===== src/rtl/axi_wr_arbiter.sv =====
// axi_wr_arbiter: write-path arbiter/sequencer for the 2x2 AXI interconnect.
// Define WR_ARB_FIXED_PRIO_EN for fixed M1-over-M0 priority (no round robin).
module axi_wr_arbiter #(
  parameter int ADDR_W  = 32,
  parameter int SEL_BIT = 16,
  parameter int CNT_W   = 8
) (
  input  logic              ACLK,
  input  logic              ARESETn,
  input  logic              AWVALID_M0,
  input  logic              AWVALID_M1,
  input  logic [ADDR_W-1:0] AWADDR_M0,
  input  logic [ADDR_W-1:0] AWADDR_M1,
  input  logic              AWREADY_S0,
  input  logic              AWREADY_S1,
  input  logic              WVALID_M0,
  input  logic              WVALID_M1,
  input  logic              WLAST_M0,
  input  logic              WLAST_M1,
  input  logic              WREADY_S0,
  input  logic              WREADY_S1,
  input  logic              BVALID_S0,
  input  logic              BVALID_S1,
  input  logic              BREADY_M0,
  input  logic              BREADY_M1,
  output logic [1:0]        gnt,
  output logic [1:0]        slv_sel,
  output logic              aw_en,
  output logic              w_en,
  output logic              b_en,
  output logic [CNT_W-1:0]  beat_cnt,
  output logic              busy
);

  localparam logic [1:0] S_IDLE = 2'd0;
  localparam logic [1:0] S_ADDR = 2'd1;
  localparam logic [1:0] S_DATA = 2'd2;
  localparam logic [1:0] S_RESP = 2'd3;

  logic [1:0] state;
  logic [1:0] state_nxt;

  logic g_awvalid;
  logic g_wvalid;
  logic g_wlast;
  logic g_bready;
  logic s_awready;
  logic s_wready;
  logic s_bvalid;

  logic any_req;
  logic pick_m1;
  logic win_sel;
  logic aw_hs;
  logic w_beat;
  logic b_done;

  logic unused_addr;
  assign unused_addr = ^{AWADDR_M0, AWADDR_M1};

  // Only the granted master and selected slave are ever looked at.
  always_comb begin
    g_awvalid = 1'b0;
    g_wvalid  = 1'b0;
    g_wlast   = 1'b0;
    g_bready  = 1'b0;
    unique case (1'b1)
      gnt[0]: begin
        g_awvalid = AWVALID_M0;
        g_wvalid  = WVALID_M0;
        g_wlast   = WLAST_M0;
        g_bready  = BREADY_M0;
      end
      gnt[1]: begin
        g_awvalid = AWVALID_M1;
        g_wvalid  = WVALID_M1;
        g_wlast   = WLAST_M1;
        g_bready  = BREADY_M1;
      end
      default: ;
    endcase
  end

  always_comb begin
    s_awready = 1'b0;
    s_wready  = 1'b0;
    s_bvalid  = 1'b0;
    unique case (1'b1)
      slv_sel[0]: begin
        s_awready = AWREADY_S0;
        s_wready  = WREADY_S0;
        s_bvalid  = BVALID_S0;
      end
      slv_sel[1]: begin
        s_awready = AWREADY_S1;
        s_wready  = WREADY_S1;
        s_bvalid  = BVALID_S1;
      end
      default: ;
    endcase
  end

  assign any_req = AWVALID_M0 | AWVALID_M1;

`ifdef WR_ARB_FIXED_PRIO_EN
  assign pick_m1 = AWVALID_M1;
`else
  logic last_m1;
  assign pick_m1 = AWVALID_M1 & (~AWVALID_M0 | ~last_m1);
`endif

  assign win_sel = pick_m1 ? AWADDR_M1[SEL_BIT]
                           : AWADDR_M0[SEL_BIT];

  assign aw_hs  = (state == S_ADDR) & g_awvalid & s_awready;
  assign w_beat = (state == S_DATA) & g_wvalid & s_wready;
  assign b_done = (state == S_RESP) & s_bvalid & g_bready;

  always_comb begin
    state_nxt = state;
    unique case (state)
      S_IDLE: if (any_req) state_nxt = S_ADDR;
      S_ADDR: if (aw_hs) state_nxt = S_DATA;
      S_DATA: if (w_beat && g_wlast) state_nxt = S_RESP;
      S_RESP: if (b_done) state_nxt = S_IDLE;
    endcase
  end

  always_ff @(posedge ACLK or negedge ARESETn) begin
    if (!ARESETn) begin
      state    <= S_IDLE;
      gnt      <= 2'b00;
      slv_sel  <= 2'b00;
      beat_cnt <= '0;
    end else begin
      state <= state_nxt;
      unique case (state)
        S_IDLE: begin
          if (any_req) begin
            gnt      <= {pick_m1, ~pick_m1};
            slv_sel  <= {win_sel, ~win_sel};
            beat_cnt <= '0;
          end
        end
        S_DATA: begin
          if (w_beat && (beat_cnt != '1))
            beat_cnt <= beat_cnt + CNT_W'(1);
        end
        S_RESP: begin
          if (b_done) begin
            gnt     <= 2'b00;
            slv_sel <= 2'b00;
          end
        end
        default: ;
      endcase
    end
  end

`ifndef WR_ARB_FIXED_PRIO_EN
  // Reset to M1 so that M0 takes the first tie.
  always_ff @(posedge ACLK or negedge ARESETn) begin
    if (!ARESETn)
      last_m1 <= 1'b1;
    else if (b_done)
      last_m1 <= gnt[1];
  end
`endif

  assign aw_en = (state == S_ADDR);
  assign w_en  = (state == S_DATA);
  assign b_en  = (state == S_RESP);
  assign busy  = (state != S_IDLE);

endmodule

===== config.mk =====
export PLATFORM = asap7
export DESIGN_NAME = axi_wr_arbiter
export DESIGN_NICKNAME = d
export VERILOG_FILES = /design/src/rtl/axi_wr_arbiter.sv
export SDC_FILE = /design/constraint.sdc
export NUM_CORES = 1
export LEC_CHECK = 0
export BUFFER_PORTS_ARGS = -buffer_cell BUFx4_ASAP7_75t_R
export CAP_MARGIN = 25
export CORE_UTILIZATION = 43
export CORNER = TC
export DETAILED_ROUTE_END_ITERATION = 7
export MAX_ROUTING_LAYER = M5
export PLACE_DENSITY = 0.95
export SLEW_MARGIN = 0
export SYNTH_ARGS = -nofsm -noshare
export SYNTH_HDL_FRONTEND = slang
export SYNTH_SLANG_ARGS = --single-unit

===== constraint.sdc =====
# times in ps, capacitances in fF
create_clock -name ACLK -period 370 [get_ports ACLK]
set_input_delay 37 -clock ACLK [delete_from_list [all_inputs] [get_ports ACLK]]
set_output_delay 37 -clock ACLK [all_outputs]
set_load 1 [all_outputs]

==> results of run 1 <==
registers in the layout (all words and copies together) (netlist names):
name / count
slv_sel: 2
beat_cnt: 8
state: 2
last_m1: 1
gnt: 2
where the power goes:
group / switching (mW) / internal, mW / leakage, nW
registers: 0.0223 / 0.0686 / 2.50
clock network: 0.0156 / 0.0196 / 0.512
logic: 0.0712 / 0.0755 / 11.9
Yosys cell counts:
cell / instances / area share (%)
AND4x1: 1 / 0.70
OAI21x1: 6 / 4.8
OR3x1: 5 / 3.0
INVx2: 6 / 2.4
AO22x1: 7 / 6.3
OR4x1: 4 / 2.8
OA211x2: 1 / 0.80
AO21x1: 6 / 3.6
INVx1: 13 / 3.9
AO32x1: 6 / 4.8
AND2x2: 3 / 1.8
AND5x1: 1 / 0.80
NOR2x1: 7 / 4.2
OR2x2: 1 / 0.60
OA21x2: 3 / 2.1
OAI22x1: 1 / 1.0
DFFASRHQNx1: 15 / 39
TIEHIx1: 1 / 0.30
AND3x1: 6 / 3.6
AOI22x1: 5 / 5.0
BUFx6f: 3 / 3.0
NAND2x2: 1 / 1.0
NAND2x1: 3 / 1.8
OR4x2: 1 / 0.80
BUFx4f: 1 / 0.80
AOI21x1: 1 / 0.80
worst paths after layout:
check | start | end | slack, ps
worst min-delay path | ARESETn | beat_cnt[6]$_DFFE_PN0P_ | 5
worst min register to register | beat_cnt[7]$_DFFE_PN0P_ | beat_cnt[7]$_DFFE_PN0P_ | 61
max in group asynchronous | ARESETn | last_m1$_DFFE_PN1P_ | 328
min in group ACLK | AWADDR_M0[16] | slv_sel[0]$_DFFE_PN0P_ | 24
worst max-delay path | state[1]$_DFFE_PN0P_ | beat_cnt[1]$_DFFE_PN0P_ | 87
worst max register to register | state[1]$_DFFE_PN0P_ | beat_cnt[1]$_DFFE_PN0P_ | 87
kinds of logic after synthesis:
kind of cell / after synthesis / share of synthesized area (%)
buffers and inverters: 23 / 10.1
AND/OR/NAND/NOR: 33 / 21.2
other: 1 / 0.301
AO/OA/AOI/OAI: 36 / 29.3
flip-flops: 15 / 39.1
routing by layer:
metal | global-route usage, % | vias to the layer above | share of wire (%) | wire length (um)
M1 | - | 470 | - | -
M2 | 14.3 | 664 | 36 | 117
M5 | 1.30 | 0 | 0.92 | 3
M3 | 14.9 | 85 | 49 | 159
M6 | - | 0 | 0 | 0
M7 | - | - | 0 | 0
M4 | 4.03 | 5 | 14 | 47
worst register-to-register path, stage delays in order (launching register included):
cell	delay (ps)
DFFASRHQNx1	92
OA211x2	78
INVx1	40
AO32x1	32
AO32x1	26
timing repair:
item | CTS | global route
setup buffers | 0 | 0
hold endpoints to repair | 15 | 0
gates resized for setup | 0 | 0
hold buffers | 1 | 0
cell type report:
class	count	area (um2)	share of cell area (%)
well taps	42	1.22	6.19
inverters	19	0.919	4.65
flip-flops and latches	15	5.69	28.8
multi-input cells	69	7.33	37.1
clock buffers	4	0.423	2.14
repair buffers	35	3.53	17.8
tie cells	15	0.656	3.32
==> results by group, run 1 <==
Detailed routing
  • Initial DRC count: 14
  • DRC Markers: 0
  • Via Count: 1224
  • DRT antenna net count: 0
  • Post-DR vias/cell: 6.15
  • Total Wirelength: 326 um
  • Router iterations before antenna repair: 3
  • WL/cell: 1.64 um

Clock tree
  • H-tree level count: 1
  • CTS clk-pin slew, worst paths: 29 ps
  • CTS tree: built
  • Max clock buf depth: 2
  • Clock Latency Late Sink: 44 ps
  • CTS Buf Count: 3
  • Root Driver: BUFx2
  • Clock sinks: 15

Yosys
  • Synthesis warning total: 1
  • Synth unique cells: 26
  • Flops & latches, synth: 15
  • Post-synthesis sequential area ratio: 39.1%
  • Syn Area/Cell: 0.135 um2
  • Cells after Synth: 108
  • Post-Synthesis Cell Area: 14.5 um2

Floorplanning
  • Die area: 61.1 um2
  • Core Area: 32.8 um2
  • Initial Util: 44.4%
  • Row cnt: 21
  • DIE HEIGHT: 7.81 um
  • IO Pins: 96
  • Die Wd: 7.81 um

Finish
  • Commonest cells after routing, fill and taps aside: BUFx4 (33), DFFASRHQNx1 (15), TIEHIx1 (15)
  • # nets final: 238
  • Fillers: 171
  • Layout Utilization: 60.3%
  • Cell area after layout: 19.8 um2
  • Fraction of layout cells with a size suffix above 1: 35.0%
  • Layout area overhead: 36.0%
  • Diode count: 0
  • Most common cell after layout, fill and taps aside: BUFx4
  • Final Non-Filler Cells: 199

Run status
  • Outcome: finished clean

Worst hold path
  • Hold crit path type: primary input to asynchronous set/reset pin

Pwr
  • Leakage: 14.9 nW
  • VDD IR-drop max: 0.00627 V
  • Total power: 0.273 mW
  • Pwr dens: 13800 nW/um2

STA
  • Final Hold Viols: 0
  • Skew final: 4.50 ps
  • Worst hold margin: 5.35 ps
  • Fmax: 3530 MHz
  • Worst Setup Slack, final: 87.0 ps
  • Max_slew headroom: 75.5%
  • Final period util: 76.5%
  • RSZ-0062 raised after global routing: no
  • Final setup fails: 0
  • Final TNS setup: 0 ps
  • Tightest Pin Transition: 78.3 ps
  • Min Tclk post-route: 283 ps
  • Max-slew violations: 0

Setup path
  • Slowest cell on crit path: DFFASRHQNx1
  • Crit path max fanout: 10
  • Worst-case reg-to-reg path depth: 4
  • Crit Path Class: flip-flop to flip-flop
  • Arr. time, crit path: 310 ps
  • Crit path largest cell delay: 92 ps
  • Worst Path Buf+Inv: 1
  • CP Data Required Time: 397 ps
  • Critical Path Most Common Cell: AO32x1
  • Critical Path End Type: flip-flop
  • CP top delay family: compound AO/OA/AOI/OAI gates
  • Crit path cell chain: OA211x2 -> INVx1 -> AO32x1 -> AO32x1
  • CP Launch Type: flip-flop
  • Levels on crit path: 4

Global routing
  • Gr usage total: 9.24%
  • Vias in the first global route: 1215
  • Largest net degree at the start of global routing: 16
  • First-pass GRT wire length: 543 um
  • GR Overflow Total: 0

Placed design
  • Placed cell areas: 19.3 um2
  • GP Congestion: 0.582
  • IO buf count: 33
  • Placed Cells: 194
  • Pre-CTS setup slack: 87.3 ps
  • Post-DP HPWL: 270 um

Job
  • Max-Cap Viols: 0
Power figures use the tool's default switching activity.
==> run 2: changes to the inputs <==
- CORE_UTILIZATION: 43 -> 36
- PLACE_DENSITY: 0.95 -> 0.87
- clock period: 370 -> 250 ps (I/O delays scaled with it)
==> run 2 against run 1 <==
Critical path depth grew 2. Sequential power grew 33%. Clock power increased by 51%. Maximum frequency is 18% higher. Largest power group unchanged. Design area increased by 11%.
==> results by group, run 2 (same netlist as run 1, synthesis figures left out) <==
Run status
  • Outcome: finished clean

Finish
  • Commonest cells after routing, fill and taps aside: BUFx4 (33), BUFx3 (21), DFFASRHQNx1 (15), TIEHIx1 (15), INVx1 (12)
  • # nets final: 260 (+9.2%)
  • Layout Utilization: 55.7% (-4.6 points)
  • Biggest register: beat_cnt
  • Diode count: 0 (unchanged)
  • Layout area overhead: 50.5%
  • Max FFs per register: 8 (unchanged)
  • Fraction of layout cells with a size suffix above 1: 43.6% (+8.5 points)
  • Most common cell after layout, fill and taps aside: BUFx4

Setup path
  • CP Launch Type: flip-flop
  • Arr. time, crit path: 267 ps (-43 ps)
  • CP startpoint: beat_cnt[3]$_DFFE_PN0P_
  • CP Data Required Time: 277 ps (-121 ps)
  • Crit path max fanout: 5 (-5)
  • Crit Path Class: flip-flop to flip-flop
  • Worst r2r src: beat_cnt[3]$_DFFE_PN0P_
  • Critical Path End Type: flip-flop

Clock tree
  • H-tree level count: 1 (unchanged)
  • CTS Buf Count: 3 (unchanged)
  • Clock Latency Late Sink: 44 ps (about the same)
  • CTS tree: built
  • Root Driver: BUFx2
  • Max clock buf depth: 2 (unchanged)
  • CTS clk-pin slew, worst paths: 29 ps (about the same)
  • Clock sinks: 15 (unchanged)

Detailed routing
  • Initial DRC count: 6 (-8)
  • DR WL M3: 161 um (+1.3%)
  • Router iterations before antenna repair: 2 (-1)
  • DRC Markers: 0 (unchanged)
  • Post-DR vias/cell: 5.78 (-6.0%)
  • M4 Routed Length: 36 um (-23%)
  • WL/cell: 1.48 um (-9.9%)
  • Via Count: 1301 (+6.3%)
  • Total Wirelength: 332 um (+1.8%)
  • DRT antenna net count: 0 (unchanged)
  • M2 Routed Length: 124 um (+6.0%)

Floorplanning
  • Die area: 69.8 um2 (+14%)
  • Initial Util: 37.0% (-7.3 points)
  • DIE HEIGHT: 8.35 um (+6.9%)
  • IO Pins: 96 (unchanged)
  • Core Area: 39.2 um2 (+20%)
  • Die Wd: 8.35 um (+6.9%)
  • Row cnt: 23 (+9.5%)

Pwr
  • VDD IR-drop max: 0.00586 V (-6.6%)
  • Leakage: 18.4 nW (+24%)
  • Cell Int Power: 0.282 mW (+72%)
  • Combinational power share: 61.7% (+7.9 points)
  • Switching pwr: 0.172 mW (+58%)
  • Pwr dens: 20800 nW/um2 (+50%)
  • Clk network pwr share: 11.7% (-1.2 points)
  • Switching share of total power: 38.0% (-2.0 points)
  • Reg power frac: 26.6% (-6.7 points)

Global routing
  • Vias in the first global route: 1348 (+11%)
  • First-pass GRT wire length: 579 um (+6.6%)
  • Gr usage total: 8.50% (-0.74 points)
  • GR Overflow Total: 0 (unchanged)
  • Largest net degree at the start of global routing: 16 (unchanged)

Job
  • Max-Cap Viols: 0 (unchanged)

STA
  • Tightest Pin Transition: 69.3 ps (-9.00 ps)
  • Max_slew headroom: 78.3% (+2.8 points)
  • Max-slew violations: 0 (unchanged)
  • Final Hold Viols: 0 (unchanged)
  • Final setup fails: 0 (unchanged)
  • Final period util: 96.2% (+20 points)
  • Skew final: 3.54 ps (-0.963 ps)
  • Final TNS setup: 0 ps (unchanged)
  • Fmax: 4160 MHz (+18%)
  • RSZ-0062 raised after global routing: no
  • Min Tclk post-route: 241 ps (-42.4 ps)

Placed design
  • GP Congestion: 0.568 (-2.4%)
  • Post-DP HPWL: 278 um (+3.2%)
  • IO buf count: 33 (unchanged)

Worst hold path
  • Critical hold path startpoint: AWADDR_M0[16]
  • Hold crit path type: primary input to flip-flop
run 2: metal layers:
layer | GRT usage, % | vias up | part of all wire [%]
M3 | 13.4 | 77 | 48
M6 | - | 0 | 0
M4 | 2.96 | 9 | 11
M1 | - | 514 | -
M7 | - | - | 0
M2 | 13.5 | 701 | 37
M5 | 1.91 | 0 | 2.7
run 2: worst paths after layout:
| path | to | slack (ps) | depth (start not counted) |
|---|---|---|---|
| max | beat_cnt[7]$_DFFE_PN0P_ | 9 | 6 |
| min | slv_sel[0]$_DFFE_PN0P_ | 13 | 3 |
| max reg2reg | beat_cnt[7]$_DFFE_PN0P_ | 9 | 6 |
| min reg2reg | beat_cnt[7]$_DFFE_PN0P_ | 71 | 2 |
| max in group asynchronous | last_m1$_DFFE_PN1P_ | 189 | 3 |
| min in group asynchronous | state[1]$_DFFE_PN0P_ | 18 | 3 |
run 2: stage by stage:
stage / instances / hold WS (ps) / setup slack [ps] / area, um2 / total power, mW
2_1_floorplan: 122 / -1.67 / 0.361 / 15.1 / 0.287
3_3_place_gp: 217 / 32.8 / 11.9 / 21.1 / 0.391
3_5_place_dp: 217 / 32.7 / 10.5 / 21.1 / 0.395
4_1_cts: 224 / 12.6 / 3.83 / 21.8 / 0.452
5_1_grt: 225 / 11.0 / 0.289 / 21.9 / 0.472
6_report: 225 / 13.0 / 9.43 / 21.9 / 0.454
run 2: what timing repair did:
action                     CTS  global route
hold buffers                 2             0
resized for setup            0             1
hold endpoints to repair    15             0
setup buffers                1             1
setup endpoints to repair    1             1
run 2: cell type report:
cell class              count  area, um2
flip-flops and latches     15       5.69
clock buffers               4      0.423
tie cells                  15      0.656
inverters                  19      0.933
multi-input cells          69       7.33
repair buffers             57       5.50
fillers                   224       17.4
well taps                  46       1.34
run 2: critical path: stages, from the launching register on:
cell         delay, ps
DFFASRHQNx1         64
OR4x2               28
NOR2x1              12
OR4x1               43
BUFx6f              25
OR4x1               41
OAI21x1             10
run 2: power by group through the flow:
stage	combinational [mW]	clock [mW]	sequential, mW
floorplan	0.162	0	0.126
CTS	0.277	0.0541	0.121
global placement	0.268	0	0.123
finish	0.280	0.0533	0.121
global route	0.293	0.0570	0.122
detailed placement	0.272	0	0.123
==> run 3: changes to the inputs <==
- CORE_UTILIZATION: 36 -> 43
- PLACE_DENSITY: 0.87 -> 0.95
- clock period: 250 -> 282 ps (I/O delays scaled with it)
==> run 3 against run 2 <==
Worst hold slack worse by 0.57 ps. Clock-buffer cell count unchanged. First-iteration DRC count rose to 3.2 times the previous value. Sequential share of layout area up 2.0 points. Register-to-register slack worse by 3 ps. Clock skew down 0.28 ps. Non-clock buffer count down 14. Power down 21%. Die area down 13%. Core utilization up 6.3 points. Via count down 7.1%. Sequential power down 8%. Critical endpoint is now beat_cnt[1]$_DFFE_PN0P_.
==> results by group, run 3 (same netlist as run 1, synthesis figures left out) <==
Floorplanning
  • Die Wd: 7.81 um (-6.5%)
  • DIE HEIGHT: 7.81 um (-6.5%)
  • Die area: 61.1 um2 (-13%)
  • Row cnt: 21 (-8.7%)
  • Core Area: 32.8 um2 (-16%)
  • IO Pins: 96 (unchanged)
  • Initial Util: 44.4% (+7.3 points)

Pwr
  • Cell Int Power: 0.214 mW (-24%)
  • Pwr dens: 17600 nW/um2 (-15%)
  • Switching share of total power: 40.2% (+2.3 points)
  • Switching pwr: 0.144 mW (-17%)
  • Clk network pwr share: 9.4% (-2.3 points)
  • VDD IR-drop max: 0.0100 V (+71%)
  • Leakage: 15.8 nW (-14%)
  • Combinational power share: 59.6% (-2.1 points)
  • Reg power frac: 31.0% (+4.4 points)
  • Total power: 0.357 mW (-21%)

Setup path
  • Critical Path End Type: flip-flop
  • Worst r2r src: beat_cnt[3]$_DFFE_PN0P_
  • Reg2reg end: beat_cnt[1]$_DFFE_PN0P_
  • CP Launch Type: flip-flop
  • CP Data Required Time: 310 ps (+33 ps)
  • Arr. time, crit path: 303 ps (+36 ps)
  • Reg2Reg Setup Slack: 7 ps (-3 ps)
  • Crit Path Class: flip-flop to flip-flop
  • Crit path max fanout: 9 (+4)
  • Worst-case reg-to-reg path depth: 5 (-1)

Finish
  • Max FFs per register: 8 (unchanged)
  • Fraction of layout cells with a size suffix above 1: 38.2% (-5.4 points)
  • Fillers: 160 (-29%)
  • Diode count: 0 (unchanged)
  • Commonest cells after routing, fill and taps aside: BUFx4 (33), DFFASRHQNx1 (15), TIEHIx1 (15)
  • Layout area overhead: 39.7%
  • # nets final: 246 (-5.4%)
  • Biggest register: beat_cnt
  • Most common cell after layout, fill and taps aside: BUFx4
  • Final Non-Filler Cells: 207 (-8.0%)

Global routing
  • Vias in the first global route: 1225 (-9.1%)
  • GR Overflow Total: 0 (unchanged)
  • Largest net degree at the start of global routing: 11 (-5)
  • First-pass GRT wire length: 546 um (-5.7%)
  • Gr usage total: 9.25% (+0.75 points)

Detailed routing
  • Router iterations before antenna repair: 4 (+2)
  • M2 Routed Length: 121 um (-2.4%)
  • Initial DRC count: 19 (+13)
  • Top routing layer in use: M5
  • WL/cell: 1.57 um (+6.4%)
  • DRT antenna net count: 0 (unchanged)
  • DR WL M3: 154 um (-4.3%)
  • DRC Markers: 0 (unchanged)
  • Total Wirelength: 325 um (-2.1%)
  • M4 Routed Length: 46 um (+28%)
  • Via Count: 1208 (-7.1%)
  • Post-DR vias/cell: 5.84 (+0.93%)

STA
  • Skew final: 3.25 ps (-0.284 ps)
  • Final period util: 97.6% (+1.3 points)
  • Min Tclk post-route: 275 ps (+34.6 ps)
  • Max-slew violations: 0 (unchanged)
  • Max_slew headroom: 79.3% (+0.96 points)
  • Final TNS setup: 0 ps (unchanged)
  • Worst hold margin: 12.5 ps (-0.572 ps)
  • Tightest Pin Transition: 66.2 ps (-3.06 ps)
  • Final Hold Viols: 0 (unchanged)
  • RSZ-0062 raised after global routing: no
  • Fmax: 3630 MHz (-13%)
  • Final setup fails: 0 (unchanged)

Clock tree
  • H-tree level count: 1 (unchanged)
  • CTS clk-pin slew, worst paths: 25 ps (-4 ps)
  • Root Driver: BUFx2
  • Clock sinks: 15 (unchanged)
  • Max clock buf depth: 2 (unchanged)
  • Clock Latency Late Sink: 42 ps (-2 ps)
  • CTS Buf Count: 3 (unchanged)
  • Post-CTS Setup Bufs: 0 (-1)
  • CTS tree: built

Placed design
  • IO buf count: 33 (unchanged)
  • GP Congestion: 0.586 (+3.2%)
  • Post-DP HPWL: 269 um (-3.3%)
  • Placed Cells: 200 (-7.8%)

Job
  • Max-Cap Viols: 0 (unchanged)

Run status
  • Outcome: finished clean

Worst hold path
  • Hold crit path type: primary input to asynchronous set/reset pin
[run 3: layer usage]
| metal | vias to the layer above | GRT usage (%) |
|---|---|---|
| M2 | 634 | 15.9 |
| M3 | 84 | 13.8 |
| M6 | 0 | - |
| M1 | 486 | - |
| M4 | 4 | 3.75 |
| M5 | 0 | 1.30 |
| M7 | - | - |
[run 3: final cells by class]
cell class	instances	area (um2)	area share [%]
multi-input combinational	69	7.33	36.1
sequential	15	5.69	28.0
timing repair buffer	43	4.20	20.7
tie	15	0.656	3.23
tap	42	1.22	6.03
inverter	19	0.919	4.52
clock buffer	4	0.292	1.44
[run 3: what timing repair did]
item	4_1_cts	5_1_grt
resized for setup	0	0
hold buffers	3	0
endpoints found under the hold margin	15	0
[run 3: critical path, cell delays in order, from the launching register on]
cell	delay (ps)
DFFASRHQNx1	75
OR4x2	64
NOR2x1	15
OR4x1	41
AO32x1	38
AO32x1	25
[run 3: power groups by stage]
| stage | Sequential (mW) | Combinational, mW | Clock (mW) |
|---|---|---|---|
| 2_1_floorplan | 0.111 | 0.143 | 0 |
| 3_3_place_gp | 0.112 | 0.208 | 0 |
| 3_5_place_dp | 0.112 | 0.212 | 0 |
| 4_1_cts | 0.111 | 0.214 | 0.0342 |
| 5_1_grt | 0.112 | 0.223 | 0.0360 |
| 6_report | 0.111 | 0.213 | 0.0336 |
[run 3: metrics by stage]
stage / util, % / setup slack, ps / instance area [um2]
4_1_cts: 62.0 / 8.42 / 20.3
6_report: 62.0 / 6.85 / 20.3
3_3_place_gp: 60.4 / 13.4 / 19.8
3_5_place_dp: 60.4 / 9.54 / 19.8
5_1_grt: 62.0 / 2.10 / 20.3
2_1_floorplan: - / 29.9 / 15.1
[run 3: worst max path at each step]
stage / from / to / slack [ps] / cells past startpoint
global placement: beat_cnt[3]$_DFFE_PN0P_ / beat_cnt[1]$_DFFE_PN0P_ / 13 / 5
floorplan: beat_cnt[0]$_DFFE_PN0P_ / beat_cnt[2]$_DFFE_PN0P_ / 30 / 6
global route: beat_cnt[3]$_DFFE_PN0P_ / beat_cnt[1]$_DFFE_PN0P_ / 2 / 5
detailed placement: beat_cnt[3]$_DFFE_PN0P_ / beat_cnt[1]$_DFFE_PN0P_ / 10 / 5
finish: beat_cnt[3]$_DFFE_PN0P_ / beat_cnt[1]$_DFFE_PN0P_ / 7 / 5
CTS: beat_cnt[3]$_DFFE_PN0P_ / beat_cnt[1]$_DFFE_PN0P_ / 8 / 5
